### config.mk
export PLATFORM = asap7
export DESIGN_NAME = noc_onehot_decode
export DESIGN_NICKNAME = d
export VERILOG_FILES = /design/src/rtl/noc_onehot_decode.sv
export SDC_FILE = /design/constraint.sdc
export NUM_CORES = 1
export LEC_CHECK = 0
export BUFFER_PORTS_ARGS = -buffer_cell BUFx2_ASAP7_75t_R
export CAP_MARGIN = 20
export CORE_MARGIN = 1
export CORE_UTILIZATION = 46
export CORNER = BC
export DETAILED_ROUTE_END_ITERATION = 10
export PLACE_DENSITY = 0.69
export SYNTH_ARGS = -nofsm -noshare
export SYNTH_HDL_FRONTEND = slang
export SYNTH_SLANG_ARGS = --single-unit
### constraint.sdc
# times in ps, capacitances in fF
create_clock -name clk -period 165 [get_ports clk]
set_input_delay 0 -clock clk [delete_from_list [all_inputs] [get_ports clk]]
set_output_delay 0 -clock clk [all_outputs]
set_load 10 [all_outputs]
### src/rtl/noc_onehot_decode.sv
// noc_onehot_decode
// Priority one-hot decoder with a two-entry elastic buffer on its output side.
// The lowest set bit of an accepted word is converted to a binary index, and
// each word is tagged with "no bit set" / "several bits set" flags. Only the
// decoded record is stored; the raw word is never kept. in_ready comes
// straight from a flop and depends only on whether the skid entry will be
// occupied, so out_ready has no combinational path to in_ready. A saturating
// counter tallies malformed words at the moment they are accepted.
module noc_onehot_decode #(
    parameter  int WIDTH = 4,
    localparam int IDX_W = (WIDTH > 1) ? $clog2(WIDTH) : 1
) (
    input  logic             clk,
    input  logic             rst_n,
    input  logic             in_valid,
    output logic             in_ready,
    input  logic [WIDTH-1:0] in_onehot,
    output logic             out_valid,
    input  logic             out_ready,
    output logic [IDX_W-1:0] out_index,
    output logic             out_zero,
    output logic             out_multi,
    output logic [7:0]       err_cnt
);

    // Decoded record held in the output and skid entries
    typedef struct packed {
        logic [IDX_W-1:0] idx;
        logic             zero;
        logic             multi;
    } dec_t;

    // Position of the lowest set bit; zero when no bit is set
    function automatic logic [IDX_W-1:0] f_lowest_index(input logic [WIDTH-1:0] word);
        logic [IDX_W-1:0] idx;
        logic             found;
        idx   = {IDX_W{1'b0}};
        found = 1'b0;
        for (int i = 0; i < WIDTH; i++) begin
            idx   = (word[i] && !found) ? IDX_W'(i) : idx;
            found = found | word[i];
        end
        return idx;
    endfunction

    // Population count of the word (WIDTH is at most 64, so 7 bits suffice)
    function automatic logic [6:0] f_set_count(input logic [WIDTH-1:0] word);
        logic [6:0] cnt;
        cnt = 7'd0;
        for (int i = 0; i < WIDTH; i++) begin
            cnt = cnt + {6'd0, word[i]};
        end
        return cnt;
    endfunction

    // Full decode of one input word into the stored record
    function automatic dec_t f_decode(input logic [WIDTH-1:0] word);
        dec_t       d;
        logic [6:0] cnt;
        cnt     = f_set_count(word);
        d.idx   = f_lowest_index(word);
        d.zero  = (cnt == 7'd0);
        d.multi = (cnt > 7'd1);
        return d;
    endfunction

    // State registers
    dec_t       r_out;
    logic       r_out_valid;
    dec_t       r_skid;
    logic       r_skid_valid;
    logic       r_in_ready;
    logic [7:0] r_err_cnt;

    // Next-state and handshake wires
    logic       w_accept;
    logic       w_emit;
    dec_t       w_dec;
    logic       w_malformed;
    dec_t       w_out_nxt;
    logic       w_out_valid_nxt;
    dec_t       w_skid_nxt;
    logic       w_skid_valid_nxt;
    logic [7:0] w_err_cnt_nxt;

    assign w_accept    = in_valid & r_in_ready;
    assign w_emit      = r_out_valid & out_ready;
    assign w_dec       = f_decode(in_onehot);
    assign w_malformed = w_dec.zero | w_dec.multi;

    // Buffer steering: refill the output entry from skid first, else from input
    always_comb begin
        w_out_nxt        = r_out;
        w_out_valid_nxt  = r_out_valid;
        w_skid_nxt       = r_skid;
        w_skid_valid_nxt = r_skid_valid;
        if (!r_out_valid || w_emit) begin
            // Output entry is free (or leaving this cycle); the skid entry is
            // older than anything arriving now, so it goes first. in_ready is
            // low whenever skid is occupied, so no input can collide here.
            if (r_skid_valid) begin
                w_out_nxt        = r_skid;
                w_out_valid_nxt  = 1'b1;
                w_skid_valid_nxt = 1'b0;
            end else if (w_accept) begin
                w_out_nxt       = w_dec;
                w_out_valid_nxt = 1'b1;
            end else begin
                w_out_valid_nxt = 1'b0;
            end
        end else begin
            // Output entry is stalled; park a newly accepted word in skid
            if (w_accept) begin
                w_skid_nxt       = w_dec;
                w_skid_valid_nxt = 1'b1;
            end else begin
                w_skid_valid_nxt = r_skid_valid;
            end
        end
    end

    // Malformed-word counter, bumped on acceptance and held at 255
    always_comb begin
        w_err_cnt_nxt = r_err_cnt;
        if (w_accept && w_malformed && (r_err_cnt != 8'hFF)) begin
            w_err_cnt_nxt = r_err_cnt + 8'd1;
        end else begin
            w_err_cnt_nxt = r_err_cnt;
        end
    end

    // State update with synchronous active-low reset that flushes both entries
    always_ff @(posedge clk) begin
        if (!rst_n) begin
            r_out        <= '{idx: {IDX_W{1'b0}}, zero: 1'b0, multi: 1'b0};
            r_out_valid  <= 1'b0;
            r_skid       <= '{idx: {IDX_W{1'b0}}, zero: 1'b0, multi: 1'b0};
            r_skid_valid <= 1'b0;
            r_in_ready   <= 1'b0;
            r_err_cnt    <= 8'd0;
        end else begin
            r_out        <= w_out_nxt;
            r_out_valid  <= w_out_valid_nxt;
            r_skid       <= w_skid_nxt;
            r_skid_valid <= w_skid_valid_nxt;
            r_in_ready   <= ~w_skid_valid_nxt;
            r_err_cnt    <= w_err_cnt_nxt;
        end
    end

    assign in_ready  = r_in_ready;
    assign out_valid = r_out_valid;
    assign out_index = r_out.idx;
    assign out_zero  = r_out.zero;
    assign out_multi = r_out.multi;
    assign err_cnt   = r_err_cnt;

endmodule


==> results.md, run 1 <==
- The final period demand of the worst path is approximately 160 ps.
- Averaged over all synthesized cells, the footprint is 0.125 µm².
- The iteration count of the initial detailed-routing pass is 2.
- The die covers 58.6 µm².
- The CTS buffer count is 3.
- The remaining global-route overflow is 0.
- In the synthesized netlist, the number of instances is ~120.
- The number of placement rows is 20.
- Pin placement for this block handled 22 I/O pins.
- Synthesis instantiated 23 different standard cells from the library.
- In this run the tightest slew margin relative to its limit is 0.842.
- For this run, design rule violations remaining after detail routing come to 0.
- In this run, synthesis produced a sequential element count of 19.
- The number of nets in the finished design is roughly 170.
- The total power density per cell area is 18900 nW/µm².
- The number of inserted filler cells in the final layout is 177.
- For this run, the number of Yosys warnings is 1.
- The flip-flop and latch area is 5.54 µm².
- After detailed routing, the number of vias per cell comes to 5.64.
- The overall via count from detail_route is ~1100.
- Of the available clock period, the critical path in the final layout requires 0.957.
- The first global-routing pass estimated between 400 and 500 µm of wire.
- The number of stages on the worst hold path is 3.
- The maximum ir drop on the vdd rail is 9.09 mV.
- The average routed wire per standard cell is 1.31 µm.
- TritonCTS built the clock tree.
- The overall fraction of global-route tracks in use is 0.0577.
- The delay of the slowest cell on the worst path is 43 ps.
- The register-to-register path setup slack is 7 ps.
- The worst setup path is of the reg -> reg kind.
- The measured slew at the worst slew-check pin is 50.6 ps.
- Traced cell by cell, the critical path runs through OR4x2 -> OR3x1 -> OR3x1 -> AOI21x1.
- Summing all multi-input logic gate instances after layout gives 7.70 µm².
- The via count of the first global-routing pass is between 1000 and 1500.
- CTS saw 19 sinks.
- The largest net degree at the start of global routing is 19.
- From bottom edge to top edge, the die measures 7.66 µm.
- The number of slew-limit violations in the final report is 0.
- The remaining number of nets flagged by the antenna check after routing is 0.
- The quantity of I/O buffers inserted on ports is 21.
- The initial cell density of the core is 0.486.
- Data arrives at the worst endpoint at roughly 180 ps.
- The estimated wirelength of the detail-placed design is 208 µm.
- The end of the worst hold path is err_cnt[2].
- The endpoint type of the worst setup path is a flop.
- For this design, the slowest cell found on the critical path is OR4x2.
- The startpoint identified for the worst register-to-register timing path is err_cnt[3].
- The area growth from synthesis to final layout is 28.6%.
- The total of max-cap violations is 0.
- The depth of the worst register-to-register path is 4.
- The critical path data required time is 189 ps.
- The commonest non-fill, non-tap cell in the layout is BUFx2.
- The finished layout holds 196 standard cells, fillers aside.
- The worst min-delay path category is in -> reg.
- Together, buffers and inverters on the worst path number 0.
- The floorplan step defined a core boundary enclosing 30.3 µm².
- At the end of routability-driven placement, the weighted congestion stood at 0.477.
- After synthesis the cells add up to 14.7 µm².
- The cell count after placement is 190.
- Setup repair after global routing left no endpoint under its margin.
- In this run the horizontal extent of the chip is 7.66 µm.
- The launch point of the worst hold path is rst_n.
- The run finished with clean final reports.
- STA classifies the critical path startpoint as a flop.
- CTS built an H-tree with a depth of 1.
- Among cell families on the critical path, the largest total delay comes from simple AND/OR/NAND/NOR gates.
- The final setup skew is 2.23 ps.
- When the netlist entered floorplanning its net count stood at 127.
- After clock tree synthesis, the clock-pin slew on the worst setup and hold paths is 24 ps.
- Hold is met by 3.61 ps.
- The sequential element share of the synthesized area is 0.376.
- The count of endpoints failing hold in the final timing report is 0.
- The final core utilization is 0.625.
- The total detailed-routing wirelength is 257 µm.
- For this design the static power due to leakage is 0.0119 µW.
- The worst-skew pair later-pin latency is 33 ps.
- The initial DRC count is 4.
- Setup violations remaining at the end of the flow were counted as 0.
- Leaving out fill and tap cells, the most frequent cells in the layout are 27 x BUFx2, 22 x INVx1, 19 x DFFHQNx1, 15 x BUFx3.
- The worst reg2reg path endpoint is err_cnt[7].
- The peak fanout along the critical path is 7.
- 0 antenna diodes ended up in the layout.
- Of the cells placed in the final design, the portion with a size suffix greater than 1 is 0.417.
- The critical path's most frequent cell is OR3x1.
- For this run, the top clock speed supported by timing is 6330 MHz.
- The maximum buffer depth of the clock tree is 2.
- The cell at the root of the clock tree is BUFx2.
repair_timing:
action	CTS	global route
hold buffers	2	0
endpoints found under the setup margin	0	1
endpoints found under the hold margin	10	0
gates resized for setup	0	1
setup buffers	0	0
layout make-up:
class                      instances  area share
clock buffer                       4      0.0154
inverter                          22      0.0508
multi-input combinational         71       0.406
sequential                        19       0.293
tap                               40      0.0616
timing repair buffer              40       0.173
worst register-to-register path, delay by kind of cell, from the launching register on:
kind            cells  stage delay (ps)
flops               1               42
simple gates        3               98
compound gates      1                9
logic make-up after synthesis:
logic type | count (synthesis) | synth area share
DFF | 19 | 0.376
and+or+nand+nor | 39 | 0.249
xor gates and xnor gates | 2 | 0.0218
AOI/OAI and AO/OA | 29 | 0.238
adders and majority gates | 1 | 0.0139
buffers and inverters | 28 | 0.102
routing by layer:
layer	global-route usage	share of wire	wire (µm)
M5	0.0245	0.039	10
M4	0.0198	0.074	19
M2	0.114	0.37	95
M7	0	0	0
M3	0.122	0.51	132
M6	0	0	0
power by group:
part	switching [µW]	internal, µW
clock network	54.0	32.5
registers	3.32	180
logic	49.3	38.5
total	107	251
synthesized netlist by cell type:
cell | n | area share
AO21x1 | 2 | 0.012
BUFx2 | 3 | 0.015
OA221x2 | 1 | 0.016
AO211x2 | 1 | 0.016
NOR2x1 | 11 | 0.065
AOI21x1 | 2 | 0.016
DFFHQNx1 | 19 | 0.38
NOR3x1 | 1 | 0.011
NAND2x1 | 4 | 0.024
OA21x2 | 4 | 0.028
OR5x1 | 1 | 0.0079
BUFx6f | 1 | 0.0099
XNOR2x2 | 1 | 0.011
OAI21x1 | 8 | 0.063
AND3x1 | 6 | 0.036
OA211x2 | 11 | 0.087
BUFx3 | 2 | 0.012
OR4x1 | 9 | 0.062
XOR2x2 | 1 | 0.011
INVx1 | 22 | 0.065
OR3x1 | 6 | 0.036
AND3x2 | 1 | 0.0069
FAx1 | 1 | 0.014
stage by stage:
stage               instance area [µm²]  total power [µW]  setup TNS, ps  worst slack (ps)
floorplan                          14.8               252         -0.560            -0.527
global placement                   18.5               276          -41.6             -10.6
detailed placement                 18.5               277          -69.6             -13.6
CTS                                18.9               359              0              2.21
global route                       18.9               367              0              3.27
finish                             18.9               357              0              7.06
flip-flops by register name, summed over array words and instances (netlist names):
register	flops
err_cnt	8
r_skid	4
out_valid	1
out_zero	1
out_index	2
r_skid_valid	1
out_multi	1
in_ready	1
worst max-delay path by stage:
stage	start	end	slack (ps)	cells past startpoint
after floorplan	err_cnt[0]	err_cnt[7]	-0.5	5
after global placement	in_onehot[1]	out_multi	-11	7
after detailed placement	in_onehot[1]	out_multi	-14	7
after CTS	err_cnt[3]	err_cnt[7]	2	4
after global routing	err_cnt[3]	err_cnt[7]	3	4
final	err_cnt[3]	err_cnt[7]	7	4
Power figures use the tool's default switching activity.
==> run 2, diff against run 1 <==
Settings changed: CTS_BUF_LIST set to BUFx8_ASAP7_75t_R, CTS_CLUSTER_SIZE set to 12.
==> run 2 against run 1 <==
Clock-buffer cell count is 1 lower. Die area stayed put. First-iteration DRC count down 100%. Sequential power hardly changed. Combinational power hardly changed. Critical path type unchanged. Largest power group unchanged.
==> results.md, run 2 (same netlist as run 1, synthesis figures left out) <==
- The flow ran to the end, and the final reports show no timing, DRC or antenna violations.
- The routed design uses 19 µm of M4 wire.
- Setup violations remaining at the end of the flow were counted as 0.
- The wire-length estimate of the detail-placed layout is 208 µm.
- The number of slew-limit violations in the final report is 0.
- After detailed routing, the average wire length per cell comes to approximately 1.3 µm.
- The total length of routed M3 wires is 134 µm.
- The total of max-cap violations is 0.
- The overall die area is just under 60 µm².
- The worst path meets setup with 3.43 ps of slack.
- The remaining global-route overflow is 0.
- After the last flow step, the layout net total stands at 166.
- The critical path data required time is around 200 ps.
- VDD sags by at most 11.3 mV.
- The cell count after placement is 190.
- CTS saw 19 sinks.
- The overall via count from detail_route is about 1100.
- The number of placement rows is 20.
- After clock tree synthesis, the setup repair step added 0 buffers.
- For this run, the total global-route usage over all layers was measured as 0.0577.
- The finished cells cover 19.2 µm².
- The maximum buffer depth of the clock tree is 2.
- Dividing the detail-routed via count by the number of cells gives 5.81.
- For this design the static power due to leakage is 0.0122 µW.
- The worst pin sits at a relative slew slack of 0.842.
- The CTS buffer count is 3.
- Counting I/O delays and the setup requirement, the final critical path takes approximately 160 ps.
- The remaining number of nets flagged by the antenna check after routing is 0.
- Clock-pin slew was measured on the worst setup and hold paths at between 10 and 15 ps.
- The sort of element at the start of the critical path is a flop.
- The via count of the first global-routing pass came to 1070.
- CTS placed an instance of BUFx8 at the clock tree root.
- Setup repair after global routing left no endpoint under its margin.
- The total power density per cell area is 21600 nW/µm².
- The quantity of I/O buffers inserted on ports is 21.
- After the flow finishes, the layout carries non-filler instances totaling ~200.
- The worst-skew pair later-pin latency is roughly 34 ps.
- For this run, the detailed router's first-pass iteration total came to 1.
- The number of diodes added for antenna fixing is 0.
- The measured slew at the worst slew-check pin is 50.6 ps.
- The routed length on M2 is 98 µm.
- The initial DRC count is 0.
- The initial utilization of the core area, before any placement, comes to 0.486.
- The library cells used most frequently in the layout, excluding fill and tap cells, are 23 x INVx1, 23 x BUFx2, 19 x DFFHQNx1, 15 x BUFx3.
- Dividing the final minimum period by the clock period gives 0.979.
- The area growth from synthesis to final layout is 30.4%.
- The share of layout cells above drive strength 1 is 0.404.
- The count of endpoints failing hold in the final timing report is 0.
- The total detailed-routing wirelength is 261 µm.
- Entering global routing, the biggest net connects 19 pins.
- The instance area after placement is 18.5 µm².
- The number of inserted filler cells in the final layout is 171.
- Prior to clock tree synthesis, the placed netlist has a worst setup slack of -13.6 ps.
- The worst hold margin is ~6 ps.
- The final setup skew is between 0.9 and 1 ps.
- The TritonCTS clock tree is built.
- The arrival time of data at the critical path endpoint is 192 ps.
- The post-cts hold buffer count is 2.
- The last weighted congestion value of the routability-driven placer is 0.477.
- The worst setup path is captured at a flop.
- The first global-routing pass estimated 442 µm of wire.
- The top-level port count is 22.
- The deepest level of the CTS H-tree is 1.
- The worst hold path belongs to the class in -> reg.
- The critical path start-end classification is reg -> reg.
- Of all nets on the critical path, the largest fanout is 7.
- The die extent in y is 7.66 µm.
- After clock tree synthesis, the repair step resized 0 gates.
- For this run, design rule violations remaining after detail routing come to 0.
- The die extent in x is roughly 7.7 µm.
- The flip-flop count of the largest register, all copies and words added is 8.
- Derived from the worst setup path, the maximum achievable clock frequency is 6190 MHz.
- The placeable core region is 30.3 µm².
run 2: final cells by class:
class / instances / area, µm² / area share
timing repair buffer: 40 / 3.28 / 0.171
clock inverter: 1 / 0.0437 / 0.00228
tap: 40 / 1.17 / 0.0607
clock buffer: 3 / 0.525 / 0.0273
inverter: 22 / 0.962 / 0.0501
multi-input combinational: 71 / 7.68 / 0.400
sequential: 19 / 5.54 / 0.289
run 2: worst paths after layout:
kind              startpoint  depth (start not counted)  slack [ps]    endpoint
setup reg to reg  err_cnt[3]                          4           3  err_cnt[6]
setup / recovery  err_cnt[3]                          4           3  err_cnt[6]
hold reg to reg    r_skid[2]                          2          47   r_skid[2]
hold / removal         rst_n                          3           6  err_cnt[2]
run 2: routing by layer:
metal	share of wire	vias up	GRT usage
M1	-	477	-
M2	0.38	596	0.113
M3	0.51	51	0.122
M4	0.073	15	0.0219
M5	0.034	0	0.0245
M6	0	0	0
M7	0	-	0
run 2: metrics by stage:
stage          utilization  total power, µW  setup TNS, ps
2_1_floorplan            -              252         -0.560
3_3_place_gp         0.610              276          -41.6
3_5_place_dp         0.610              277          -69.6
4_1_cts              0.633              415              0
5_1_grt              0.633              423              0
6_report             0.633              414              0
run 2: worst max-delay path, cell delays in order (launching register included):
cell      delay [ps]
DFFHQNx1          39
OR4x1             44
OR3x1             33
OR4x1             28
AND3x2            14
run 2: where the power goes:
| part | total, µW | switching (µW) | leakage (µW) | internal [µW] |
|---|---|---|---|---|
| registers | 185 | 3.31 | 0.00310 | 182 |
| clock network | 141 | 57.3 | 0.000473 | 83.9 |
| logic | 87.8 | 49.3 | 0.00858 | 38.5 |
| total | 414 | 110 | 0.0122 | 304 |
